==> src/rtl/serial_subtractor_pkg.sv <==
// Purpose : shared constants and state type for the bit-serial subtractor.
// Latency : n/a (package only).
// Backpressure: n/a. Optional build macro used by this block: SERIAL_SUBTRACTOR_ADD_MODE_EN.
package serial_subtractor_pkg;

  // Default operand width.
  localparam int SS_WIDTH = 4;

  // State encoding.
  localparam logic [1:0] ST_IDLE  = 2'd0;
  localparam logic [1:0] ST_SHIFT = 2'd1;
  localparam logic [1:0] ST_DONE  = 2'd2;

  typedef enum logic [1:0] {
    IDLE  = ST_IDLE,
    SHIFT = ST_SHIFT,
    DONE  = ST_DONE
  } state_t;

endpackage

==> src/rtl/full_subtractor_cell.sv <==
// Purpose : one-bit full subtractor (x - y - bi); with SERIAL_SUBTRACTOR_ADD_MODE_EN
//           it also acts as a full adder when op=0 (bi = carry-in, bo = carry-out).
// Latency : combinational. Backpressure: none.
// Ports   : x, y, bi (and op) in; diff, bo out.
module full_subtractor_cell (
`ifdef SERIAL_SUBTRACTOR_ADD_MODE_EN
  input  logic op,
`endif
  input  logic x,
  input  logic y,
  input  logic bi,
  output logic diff,
  output logic bo
);

  logic borrow;

  // Sum and difference bits are identical; only the carry/borrow chain differs.
  assign diff   = x ^ y ^ bi;
  assign borrow = (~x & y) | (~(x ^ y) & bi);

`ifdef SERIAL_SUBTRACTOR_ADD_MODE_EN
  logic carry;
  assign carry = (x & y) | ((x ^ y) & bi);
  assign bo    = op ? borrow : carry;
`else
  assign bo    = borrow;
`endif

endmodule

==> src/rtl/serial_subtractor.sv <==
// Purpose : bit-serial d = a - b - bin, LSB first, one bit per clock, single borrow flop.
//           Optional macro SERIAL_SUBTRACTOR_ADD_MODE_EN adds input op (0=add, 1=subtract).
// Latency : start accepted at edge N -> done strobe in the cycle after edge N+WIDTH.
// Backpressure: none; start is ignored while busy (SHIFT), accepted in IDLE or DONE.
// Ports   : clk, rst (sync, active high), start, a, b, bin, [op] in;
//           busy, done, d, bout out. d/bout hold until the next done or reset.
module serial_subtractor
  import serial_subtractor_pkg::*;
#(
  parameter int WIDTH = SS_WIDTH
) (
  input  logic             clk,
  input  logic             rst,
  input  logic             start,
  input  logic [WIDTH-1:0] a,
  input  logic [WIDTH-1:0] b,
  input  logic             bin,
`ifdef SERIAL_SUBTRACTOR_ADD_MODE_EN
  input  logic             op,
`endif
  output logic             busy,
  output logic             done,
  output logic [WIDTH-1:0] d,
  output logic             bout
);

  localparam int CNT_W = $clog2(WIDTH) + 1;
  localparam logic [CNT_W-1:0] LAST = CNT_W'(WIDTH - 1);

  state_t state, state_nxt;

  logic [WIDTH-1:0] ra, rb;
  // Only WIDTH-1 result bits need storing: the last bit goes straight into d.
  logic [WIDTH-2:0] rr;
  logic [WIDTH-1:0] rr_shift;
  logic             br;
  logic [CNT_W-1:0] cnt;
  logic             cell_diff, cell_bo;
  logic             load;
  logic             last;

`ifdef SERIAL_SUBTRACTOR_ADD_MODE_EN
  logic op_r;
`endif

  full_subtractor_cell u_cell (
`ifdef SERIAL_SUBTRACTOR_ADD_MODE_EN
    .op   (op_r),
`endif
    .x    (ra[0]),
    .y    (rb[0]),
    .bi   (br),
    .diff (cell_diff),
    .bo   (cell_bo)
  );

  // New bit enters at the MSB; after WIDTH shifts the LSB holds the first bit.
  assign rr_shift = {cell_diff, rr};
  assign load     = start && (state == IDLE || state == DONE);
  assign last     = (cnt == LAST);

  always_comb begin
    state_nxt = state;
    busy      = 1'b0;
    done      = 1'b0;
    case (state)
      IDLE: begin
        if (start) state_nxt = SHIFT;
      end
      SHIFT: begin
        busy = 1'b1;
        if (last) state_nxt = DONE;
      end
      DONE: begin
        done      = 1'b1;
        state_nxt = start ? SHIFT : IDLE;
      end
      default: state_nxt = IDLE;
    endcase
  end

  always_ff @(posedge clk) begin
    if (rst) begin
      state <= IDLE;
      ra    <= '0;
      rb    <= '0;
      rr    <= '0;
      br    <= 1'b0;
      cnt   <= '0;
      d     <= '0;
      bout  <= 1'b0;
`ifdef SERIAL_SUBTRACTOR_ADD_MODE_EN
      op_r  <= 1'b0;
`endif
    end else begin
      state <= state_nxt;
      if (load) begin
        ra   <= a;
        rb   <= b;
        br   <= bin;
        cnt  <= '0;
`ifdef SERIAL_SUBTRACTOR_ADD_MODE_EN
        op_r <= op;
`endif
      end else if (state == SHIFT) begin
        ra  <= ra >> 1;
        rb  <= rb >> 1;
        rr  <= rr_shift[WIDTH-1:1];
        br  <= cell_bo;
        cnt <= cnt + 1'b1;
        if (last) begin
          d    <= rr_shift;
          bout <= cell_bo;
        end
      end
    end
  end

endmodule

==> config.mk <==
export PLATFORM = ihp-sg13g2
export DESIGN_NAME = serial_subtractor
export DESIGN_NICKNAME = d
export VERILOG_FILES = /design/src/rtl/serial_subtractor_pkg.sv /design/src/rtl/full_subtractor_cell.sv /design/src/rtl/serial_subtractor.sv
export SDC_FILE = /design/constraint.sdc
export NUM_CORES = 1
export LEC_CHECK = 0
export BUFFER_PORTS_ARGS = -buffer_cell sg13g2_buf_4
export CORE_AREA = 20 20 83 86
export DETAILED_ROUTE_END_ITERATION = 10
export DIE_AREA = 0 0 103 106
export GPL_ROUTABILITY_DRIVEN = 0
export PLACE_DENSITY = 0.7
export SETUP_SLACK_MARGIN = 0.5
export SLEW_MARGIN = 0
export SYNTH_ARGS = -nofsm -noshare
export SYNTH_HDL_FRONTEND = slang
export SYNTH_SLANG_ARGS = --single-unit
==> constraint.sdc <==
create_clock -name clk -period 2.1 [get_ports clk]
set_input_delay 0.315 -clock clk [delete_from_list [all_inputs] [get_ports clk]]
set_output_delay 0.315 -clock clk [all_outputs]
set_load 0.01 [all_outputs]
Yosys cells after proc, flatten, opt, wreduce, memory -nomap -nowiden
Cells that the tools add are included.
- equal/unequal tests: 5
- reductions and logical operators: 8
- bitwise operators: 8
- add/sub/neg operators: 1
- muxes and demuxes: 12
- operator list (kind ; number):
    $mux W4 ; 4
    $pmux W2 S3 ; 1
    $mux W1 ; 5
    $mux W2 ; 2
    $ne A2 B2 Y1 const B ; 2
    $reduce_and A2 Y1 ; 2
    $add A3 B1 Y3 const B ; 1
    $eq A3 B2 Y1 const B ; 1
    $not A1 Y1 ; 3
    $reduce_and A3 Y1 ; 1
    $and A1 B1 Y1 ; 2
    $eq A2 B1 Y1 const B ; 1
    $eq A2 B2 Y1 const B ; 1
    $logic_not A2 Y1 ; 1
    $reduce_bool A2 Y1 ; 1
    $reduce_or A2 Y1 ; 1
    $xor A1 B1 Y1 ; 2
    $logic_and A1 B1 Y1 ; 1
    $logic_or A1 B1 Y1 ; 1
    $or A1 B1 Y1 ; 1
- output and inout bits: 7
- input bits: 12
- flip-flop bits (word level): 22

Depth between registers and ports, before layout
Gate-level depths: netlist of run 1.
- word-level depth: 6
- depth in mapped cells: 5
- mapped depth without buffers: 5

Hierarchy
Synthesis of run 1 repeated with hierarchy kept, for this count alone.
- cell total of the unflattened synthesis: 110
- area, all modules: 1944.9 um^2
- by module, submodules not included (module ; times used ; area each (um^2) ; cells an instance ; sequential area each (um^2)):
    serial_subtractor ; 1 ; 1892.3 ; 105 ; 1077.8
    full_subtractor_cell ; 1 ; 52.6 ; 5 ; 0.0

Least setup slack after synthesis of run 1
Ideal clock, no wire load.
- path kind: input -> register
- from: input start
- to: register ra[1]
- data required time: 1974 ps
- arrival time: 715 ps
- buffers on the path: 1
- setup time: 126 ps
- stages: 4
- setup slack: 1259 ps
- path through: nor2b_1 buf_2 a22oi_1 a21oi_1
- longest elaborated chain between the ends: 2
- RTL lines (what ; line ; text):
    start, declared ; serial_subtractor.sv:14 ; input logic start,
    $logic_and A1 B1 Y1 (*) ; serial_subtractor.sv:59 ; assign load = start && (state == IDLE || state == DONE);
    $mux W4 or $reduce_bool A2 Y1 (tied branches) ; n/a ;
    end signal, assigned ; serial_subtractor.sv:106 ; ra <= ra >> 1;
    end, declared ; serial_subtractor.sv:32 ; logic [WIDTH-1:0] ra, rb;
Every way passes the cells marked *; elsewhere a longest branch is shown, timed or not.
A chain may end at the register's enable or synchronous reset.

Worst setup path after layout of run 1
- from: register state[1]
- to: output busy
- longest elaborated chain between the ends: 2
- RTL lines (what ; line ; text):
    start, declared ; serial_subtractor.sv:30 ; state_t state, state_nxt;
    start signal, assigned ; serial_subtractor.sv:96 ; state <= state_nxt;
    $eq A2 B1 Y1 ; serial_subtractor.sv:66 ; case (state)
    $mux W1 ; serial_subtractor.sv:66 ;
    end, declared ; serial_subtractor.sv:21 ; output logic busy,
Every way passes these cells.

==> results.py, run 1 <==
metrics = {
    "drt": {
        "drt_iter0_drc": 53,
        "wirelength_um": 2960,
        "viasPerCell": 5.35,
        "wire_per_inst_um": 19.6,
        "drc": 0,
        "drtAntennaViolNets": 0,
        "firstDrtPassIters": 4,
        "via_count": 808,
    },
    "yosys": {
        "synth_top_area_share": 0.588,
        "synth_cells": 102,
        "synth_top_area_cell": "dfrbpq_1",
        "ys_ff_latch": 22,
        "synth_area_mm2": 0.00183,
        "yosys-top-cells-area": "dfrbpq_1, a21oi_1, nand2_1, a22oi_1, nand2b_1",
        "synth_seq_area_share": 0.588,
        "synth.distinct_cells": 23,
        "postSynthAreaPerCell_um2": 18.0,
        "yosys_warnings": 1,
    },
    "timing": {
        "hold_viol": 0,
        "timing.final.crit_share": 0.654,
        "rsz0062_at_grt": "no",
        "finalSetupViolations": 0,
        "relSlewSlack": 0.888,
        "slew_violations": 0,
        "setup-tns-final_ns": 0,
        "worst_pin_slew_ns": 0.282,
        "fmax_mhz": 728,
        "holdWs_ns": 0.239,
        "period_minus_slack_ns": 1.37,
        "drv_fanout": 0,
        "fin_skew_ns": 0.00916,
    },
    "cells_and_area": {
        "area_delta_synth_final_pct": 25.4,
        "postLayoutCellArea_mm2": 0.00230,
        "multiInputGateArea_um2": 679,
        "drive_gt1_frac": 0.185,
        "finalNonFillerCells": 151,
        "fillers": 194,
        "layout.nets": 163,
        "regArea_mm2": 0.00108,
        "diodes": 0,
    },
    "power": {
        "vdd_ir_drop_max_v": 0.00303,
        "p_per_area_mw_per_mm2": 345,
        "leakage_nw": 104,
    },
    "clock_tree": {
        "ctsHtreeMaxLevel": 2,
        "clk_latency_ns": 0.21,
        "path_clk_slew_ns": 0.07,
        "cts_root_buf": "buf_2",
        "cts_tree": "done",
        "cts_hold_buf": 0,
        "cts.repair.resized": 0,
        "postCtsSetupBuffers": 0,
        "numCtsBuffers": 5,
        "clkSinkCount": 22,
        "cts_buffer_depth": 2,
    },
    "global_routing": {
        "grt_util_all_layers": 0.0428,
        "grt_max_degree": 9,
        "grt_pass1_vias": 846,
        "grt_pass1_wl_um": 4950,
        "antenna_found_initial": 0,
        "overflow": 0,
    },
    "setup_path": {
        "critical_path_class": "reg2out",
        "r2r_start": "state[1]",
        "critPathMaxFanout": 7,
        "critPathLaunchType": "register",
        "crit_arrival_ns": 1.06,
        "r2r_cells": 8,
        "crit_path_end_kind": "output pin",
        "rr_endpoint": "rb[3]",
        "setup.reg_to_reg.worst_slack_ns": 0.89,
        "worstPathRequired_ns": 1.78,
    },
    "floorplanning": {
        "ios": 19,
        "design.core.area_mm2": 0.00377,
        "dieArea_mm2": 0.0109,
        "num_rows": 16,
        "start_util": 0.486,
        "die_h_um": 106,
        "num_tap_cells": 0,
        "die_w_um": 103,
    },
    "hold_path": {
        "hp-class": "in2reg",
        "hold_depth": 2,
        "hold_start": "rst",
        "hold_end": "ra[2]",
    },
    "place": {
        "hpwlAfterDp_um": 2280,
        "placedCellCount": 144,
        "port_buffers": 18,
        "dpl_cell_area_mm2": 0.00224,
    },
    "run": {
        "drv_cap": 0,
    },
    "outcome": {
        "status": "completed",
    },
}
-- Yosys cell counts --
master	number
dfrbpq_1	22
nand2_1	20
a21oi_1	17
a22oi_1	9
nand2b_1	7
nor2b_1	4
nor2_1	3
xnor2_1	3
buf_1	2
nor3_1	2
a21o_1	1
and2_1	1
buf_2	1
buf_4	1
buf_8	1
inv_2	1
nand2b_2	1
nor2_2	1
nor3_2	1
o21ai_1	1
or2_2	1
tiehi	1
xor2_1	1
-- critical path, stage by stage (launching register included) --
cell      delay, ns
dfrbpq_1       0.19
nand2b_2       0.15
inv_2          0.07
buf_1          0.13
buf_1          0.18
buf_4          0.14
-- registers in the layout (all words and copies together) (netlist names) --
register / cells
bout: 1
br: 1
cnt: 3
d: 4
ra: 4
rb: 4
rr: 3
state: 2
-- logic make-up (layout without fill, tap and decap cells) --
| group | after synthesis | in the layout | synth area share |
|---|---|---|---|
| AND/OR/NAND/NOR | 41 | 41 | 0.189 |
| AO/OA/AOI/OAI | 28 | 28 | 0.149 |
| flip-flops | 22 | 22 | 0.588 |
| buffers and inverters | 6 | 34 | 0.0376 |
| XOR/XNOR | 4 | 4 | 0.0317 |
| other | 1 | 22 | 0.00396 |
-- per-layer routing --
metal   global-route usage  wire length (um)  vias up
Metal5                   0                 0        -
Metal4                   0                31        0
Metal3              0.0629              1300       10
Metal2               0.116              1630      361
Metal1                   -                 -      437
-- cells in the final DEF (no fill, tap or decap), types with 3 or more instances in the layout --
cell type	n
nor2_1	3
dfrbpq_1	22
buf_4	18
xnor2_1	3
a21oi_1	17
buf_1	8
nor2b_1	4
tiehi	22
nand2b_1	7
nand2_1	20
a22oi_1	9
buf_2	5
-- stage by stage --
stage               power, mW  setup slack (ns)   util
detailed placement      0.660             0.898  0.594
CTS                     0.797             0.703  0.609
finish                  0.792             0.727  0.609
global placement        0.659             0.960  0.594
floorplan               0.636              1.26      -
global route            0.821             0.602  0.609
-- where the power goes --
| group | internal [mW] | switching, mW | total, mW |
|---|---|---|---|
| logic | 0.0275 | 0.0330 | 0.0606 |
| clock network | 0.0505 | 0.0914 | 0.142 |
| registers | 0.582 | 0.00767 | 0.590 |
| total | 0.660 | 0.132 | 0.792 |
-- how the worst max path moves through the flow --
stage          cells after the start     start    end
5_1_grt                            5  state[0]   busy
3_5_place_dp                       8  state[0]  rb[3]
4_1_cts                            5  state[1]   busy
2_1_floorplan                      4     start  ra[1]
6_report                           5  state[1]   busy
3_3_place_gp                       8  state[0]  rb[3]
-- final cells by class --
cell class / count / share of cell area
clock buffers: 5 / 0.0197
clock inverters: 2 / 0.00474
inverters: 1 / 0.00316
tie cells: 22 / 0.0695
multi-input cells: 73 / 0.295
repair buffers: 26 / 0.139
flip-flops and latches: 22 / 0.469
(Power assumes the default switching activity.)
==> inputs of run 2 (changes only) <==
--- a/config.mk
+++ b/config.mk
@@ -5,12 +5,13 @@
 export SDC_FILE = /design/constraint.sdc
 export NUM_CORES = 1
 export LEC_CHECK = 0
+export ABC_AREA = 1
 export BUFFER_PORTS_ARGS = -buffer_cell sg13g2_buf_4
-export CORE_AREA = 20 20 83 86
+export CORE_MARGIN = 20
+export CORE_UTILIZATION = 49
 export DETAILED_ROUTE_END_ITERATION = 10
-export DIE_AREA = 0 0 103 106
 export GPL_ROUTABILITY_DRIVEN = 0
-export PLACE_DENSITY = 0.7
+export PLACE_DENSITY = 0.75
 export SETUP_SLACK_MARGIN = 0.5
 export SLEW_MARGIN = 0
 export SYNTH_ARGS = -nofsm -noshare
==> constraint.sdc (replaced) <==
create_clock -name clk -period 1.23 [get_ports clk]
set_input_delay 0.1845 -clock clk [delete_from_list [all_inputs] [get_ports clk]]
set_output_delay 0.1845 -clock clk [all_outputs]
set_load 0.01 [all_outputs]
==> results.py, run 2 <==
metrics = {
    "floorplanning": {
        "start_util": 0.545,
        "die_h_um": 103,
        "ios": 19,
        "dieArea_mm2": 0.0105,
        "num_rows": 15,
        "die_w_um": 103,
        "num_tap_cells": 0,
        "design.core.area_mm2": 0.00351,
    },
    "cells_and_area": {
        "final_common_cell": "tiehi",
        "area_delta_synth_final_pct": 42.0,
        "diodes": 0,
        "largestRegisters": "d (4), ra (4), rb (4)",
        "fillers": 140,
        "layout.nets": 193,
        "drive_gt1_frac": 0.365,
        "final_cell_mix": "tiehi, dfrbpq_1, buf_4",
        "postLayoutCellArea_mm2": 0.00272,
    },
    "yosys": {
        "yosys_warnings": 1,
        "synth_top_area_share": 0.563,
        "synthFlopType": "dfrbpq_1",
        "synth_seq_area_share": 0.563,
        "yosys-top-cells-count": "nand2_1, dfrbpq_1, nor2_1",
        "postSynthAreaPerCell_um2": 16.1,
        "synth.distinct_cells": 21,
        "synth_area_mm2": 0.00191,
        "yosys-top-cells-area": "dfrbpq_1, nand2_1, nor2_1, a22oi_1, a21oi_1",
        "synth_cells": 119,
        "ys_ff_latch": 22,
        "yosysMostFrequentCell": "nand2_1",
        "synth_top_area_cell": "dfrbpq_1",
    },
    "timing": {
        "period_minus_slack_ns": 0.909,
        "relSlewSlack": 0.932,
        "drv_fanout": 0,
        "worst_pin_slew_ns": 0.170,
        "fmax_mhz": 1100,
        "rsz0062_at_grt": "yes",
        "holdWs_ns": 0.160,
        "setup-tns-final_ns": 0,
        "hold_viol": 0,
        "finalSetupViolations": 0,
        "fin_skew_ns": 0.00971,
        "slew_violations": 0,
        "fin_ws_ns": 0.321,
        "timing.final.crit_share": 0.739,
    },
    "setup_path": {
        "crit_path_end_kind": "output pin",
        "worstPathRequired_ns": 1.05,
        "critPathSlowestCell": "dfrbpq_2",
        "crit_arrival_ns": 0.72,
        "critPathMaxFanout": 2,
        "cp_cell_sequence": "inv_4 > nor2_2 > buf_8 > buf_8",
        "setup.reg_to_reg.worst_slack_ns": 0.34,
        "r2r_cells": 7,
        "critPathLaunchType": "register",
        "r2r_start": "state[0]",
        "timing.critical_path.mode_cell": "buf_8",
        "critical_path_class": "reg2out",
        "max_stage_delay_ns": 0.21,
        "rr_endpoint": "rr[1]",
    },
    "power": {
        "p_seq_frac": 0.709,
        "p_sw_uw": 251,
        "power.share.clock": 0.167,
        "swShare": 0.175,
        "leakage_nw": 72.5,
        "vdd_ir_drop_max_v": 0.00362,
        "p_per_area_mw_per_mm2": 527,
        "comb_power_share": 0.124,
        "intPower_mw": 1.18,
        "power.total_mw": 1.43,
    },
    "drt": {
        "wirelength_um": 3390,
        "firstDrtPassIters": 4,
        "via_count": 899,
        "wire_per_inst_um": 18.8,
        "viasPerCell": 4.97,
        "drtAntennaViolNets": 0,
        "drt_iter0_drc": 44,
        "drc": 0,
    },
    "clock_tree": {
        "cts_root_buf": "buf_2",
        "cts_buffer_depth": 2,
        "clk_latency_ns": 0.20,
        "numCtsBuffers": 5,
        "cts_hold_buf": 0,
        "cts_tree": "done",
        "clkSinkCount": 22,
        "ctsHtreeMaxLevel": 2,
        "path_clk_slew_ns": 0.07,
    },
    "global_routing": {
        "overflow": 0,
        "grt_util_all_layers": 0.0477,
        "grt_pass1_wl_um": 5450,
        "grt_max_degree": 9,
        "antenna_found_initial": 0,
        "grt_pass1_vias": 907,
    },
    "place": {
        "hpwlAfterDp_um": 2470,
        "port_buffers": 18,
        "pre_cts_ws_ns": 0.274,
        "dpl_cell_area_mm2": 0.00232,
    },
    "outcome": {
        "status": "completed",
    },
    "hold_path": {
        "hold_depth": 2,
        "hold_start": "rst",
        "hp-class": "in2reg",
        "hold_end": "d[2]",
    },
    "run": {
        "drv_cap": 0,
    },
}
run 2: cell types whose count changed in the layout (fill, tap and decap cells not counted), sizes merged, moves of 3 or more:
cell / delta
nand2: +5
nand3: +3
nor2: +19
inv: +10
buf: +11
a21oi: -8
nand2b: -6
xnor2: -3
run 2: worst max-delay path by stage:
| stage | start | endpoint | slack [ns] | cells after the start |
|---|---|---|---|---|
| CTS | state[0] | busy | 0.34 | 4 |
| floorplan | state[0] | d[0] | 0.47 | 6 |
| finish | state[0] | busy | 0.32 | 4 |
| global placement | state[0] | busy | 0.28 | 4 |
| detailed placement | state[0] | busy | 0.27 | 4 |
| global route | state[0] | rr[1] | 0.25 | 7 |
run 2: logic make-up after synthesis:
| kind of cell | Yosys count | synth area share |
|---|---|---|
| simple gates | 62 | 0.272 |
| buf+inv | 14 | 0.0588 |
| flops | 22 | 0.563 |
| compound gates | 20 | 0.102 |
| other cells | 1 | 0.00379 |
run 2: timing repair:
action,in CTS,in global routing
pin swaps,5,5
resized for setup,21,18
setup buffers,12,3
setup endpoints to repair,21,25
run 2: metrics by stage:
stage / util / std cells
detailed placement: 0.661 / 159
finish: 0.774 / 181
global placement: 0.661 / 159
global route: 0.774 / 181
CTS: 0.736 / 178
floorplan: - / 140
run 2: power groups by stage:
stage / clock network [mW] / logic [mW] / registers, mW
floorplan: 0 / 0.0730 / 1.03
global placement: 0 / 0.106 / 1.03
detailed placement: 0 / 0.109 / 1.03
CTS: 0.241 / 0.148 / 1.01
global route: 0.267 / 0.193 / 1.02
finish: 0.239 / 0.178 / 1.02
run 2: layout make-up:
class	count	area [um^2]	area share
clock buffers	5	45.4	0.0167
clock inverters	2	10.9	0.00401
inverters	11	78.0	0.0287
multi-input cells	82	786	0.289
flip-flops and latches	22	1080	0.398
tie cells	22	160	0.0587
repair buffers	37	557	0.205
run 2: critical path, delay by kind of cell, from the launching register on:
family | cells | cell delay [ns]
simple gates | 1 | 0.12
buf+inv | 3 | 0.21
flops | 1 | 0.21
run 2: layer usage:
| layer | share of wire | GRT usage | wire length, um |
|---|---|---|---|
| Metal5 | 0 | 0 | 0 |
| Metal4 | 0.018 | 0 | 62 |
| Metal3 | 0.43 | 0.0728 | 1470 |
| Metal2 | 0.55 | 0.125 | 1860 |
==> inputs of run 3 (changes only) <==
==> constraint.sdc (replaced) <==
create_clock -name clk -period 0.8 [get_ports clk]
set_input_delay 0.12 -clock clk [delete_from_list [all_inputs] [get_ports clk]]
set_output_delay 0.12 -clock clk [all_outputs]
set_load 0.01 [all_outputs]
==> results.py, run 3 (same netlist as run 2, synthesis figures left out) <==
metrics = {
    "power": {
        "p_sw_uw": 388,
        "p_seq_frac": 0.710,
        "vdd_ir_drop_max_v": 0.00665,
        "power.share.clock": 0.177,
        "power.total_mw": 2.20,
        "p_per_area_mw_per_mm2": 796,
        "comb_power_share": 0.112,
        "intPower_mw": 1.81,
        "leakage_nw": 68.6,
        "swShare": 0.176,
    },
    "place": {
        "dpl_cell_area_mm2": 0.00238,
        "hpwlAfterDp_um": 2580,
        "placedCellCount": 164,
        "port_buffers": 18,
    },
    "clock_tree": {
        "numCtsBuffers": 5,
        "path_clk_slew_ns": 0.07,
        "cts_buffer_depth": 2,
        "cts_tree": "done",
        "cts_root_buf": "buf_2",
        "clkSinkCount": 22,
        "ctsHtreeMaxLevel": 2,
        "clk_latency_ns": 0.20,
    },
    "global_routing": {
        "antenna_found_initial": 0,
        "grt_pass1_vias": 940,
        "grt_max_degree": 9,
        "grt_pass1_wl_um": 5850,
        "grt_util_all_layers": 0.0509,
        "overflow": 0,
    },
    "timing": {
        "drv_fanout": 0,
        "fin_ws_ns": -0.0643,
        "finalSetupViolations": 15,
        "setup-tns-final_ns": -0.502,
        "rsz0062_at_grt": "yes",
        "worst_pin_slew_ns": 0.163,
        "timing.final.crit_share": 1.08,
        "fin_skew_ns": 0.00989,
        "relSlewSlack": 0.935,
        "hold_viol": 0,
        "fmax_mhz": 1160,
        "slew_violations": 0,
        "period_minus_slack_ns": 0.864,
    },
    "hold_path": {
        "hp-class": "in2reg",
    },
    "setup_path": {
        "worstPathRequired_ns": 0.88,
        "crit_path_end_kind": "register",
        "critPathLaunchType": "register",
        "critical_path_class": "reg2reg",
        "crit_arrival_ns": 0.94,
        "critPathMaxFanout": 6,
    },
    "drt": {
        "wire_per_inst_um": 19.9,
        "wl_metal4_um": 136,
        "drc": 0,
        "firstDrtPassIters": 4,
        "wirelength_um": 3720,
        "drt_iter0_drc": 87,
        "drtAntennaViolNets": 0,
        "viasPerCell": 5.20,
        "wl_metal3_um": 1340,
        "metal2Wirelength_um": 2240,
        "via_count": 972,
    },
    "floorplanning": {
        "die_w_um": 103,
        "die_h_um": 103,
        "design.core.area_mm2": 0.00351,
        "start_util": 0.545,
        "ios": 19,
        "num_rows": 15,
        "num_tap_cells": 0,
        "dieArea_mm2": 0.0105,
    },
    "cells_and_area": {
        "postLayoutCellArea_mm2": 0.00276,
        "layout.nets": 198,
        "drive_gt1_frac": 0.390,
        "final_common_cell": "tiehi",
        "largestRegisters": "d (4), ra (4), rb (4)",
        "area_delta_synth_final_pct": 44.4,
        "final_cell_mix": "tiehi, nand2_1, buf_1",
        "finalNonFillerCells": 187,
        "diodes": 0,
        "fillers": 144,
    },
    "run": {
        "drv_cap": 0,
    },
    "outcome": {
        "violations": "negative setup slack",
        "status": "finished, violations left",
    },
}
## run 3: area by class of cell
type	instances	area, um^2	share of cell area
Multi-Input combinational cell	82	789	0.286
Sequential cell	22	1090	0.396
Timing Repair Buffer	42	581	0.210
Clock buffer	6	52.6	0.0190
Inverter	11	76.2	0.0276
Clock inverter	2	10.9	0.00394
Tie cell	22	160	0.0578
## run 3: worst max-delay path, cell delays in order, from the launching register on
cell and delay (ns):
dfrbpq_2 0.22, inv_4 0.03, nor2_2 0.11, nand2_2 0.14, buf_1 0.11, nand2b_2 0.03
nand2_2 0.05, nor2_2 0.06
## run 3: path summary, 6_finish.rpt
check                               from       end  slack, ns  depth (start not counted)
worst max-delay path            state[0]      d[3]      -0.06                          7
worst min register to register     rb[1]     rb[1]       0.32                          2
worst min-delay path                 rst  state[0]       0.09                          2
worst max register to register  state[0]      d[3]      -0.06                          7
## run 3: power by group through the flow
stage	clock (mW)	combinational, mW	sequential, mW
6_report	0.390	0.247	1.56
2_1_floorplan	0	0.120	1.58
3_5_place_dp	0	0.180	1.59
4_1_cts	0.392	0.232	1.56
3_3_place_gp	0	0.175	1.59
5_1_grt	0.442	0.274	1.56
## run 3: routing by layer
metal   vias to the layer above  part of all wire  GRT usage
Metal1                      517                 -          -
Metal2                      427              0.60      0.146
Metal3                       28              0.36     0.0677
Metal4                        0             0.037          0
Metal5                        -                 0          0
## run 3: metrics by stage
| stage | setup slack, ns | util | hold WS, ns |
|---|---|---|---|
| finish | -0.0643 | 0.787 | 0.0936 |
| global route | -0.117 | 0.787 | 0.0876 |
| CTS | -0.0403 | 0.760 | 0.0959 |
| detailed placement | -0.0280 | 0.676 | 0.302 |
| global placement | 0.00163 | 0.676 | 0.296 |
| floorplan | 0.0423 | - | 0.176 |
## run 3: timing repair
item	4_1_cts	5_1_grt
endpoints found under the setup margin	29	29
setup buffers	9	6
hold buffers	0	0
gates resized for setup	27	14
pin swaps	2	4
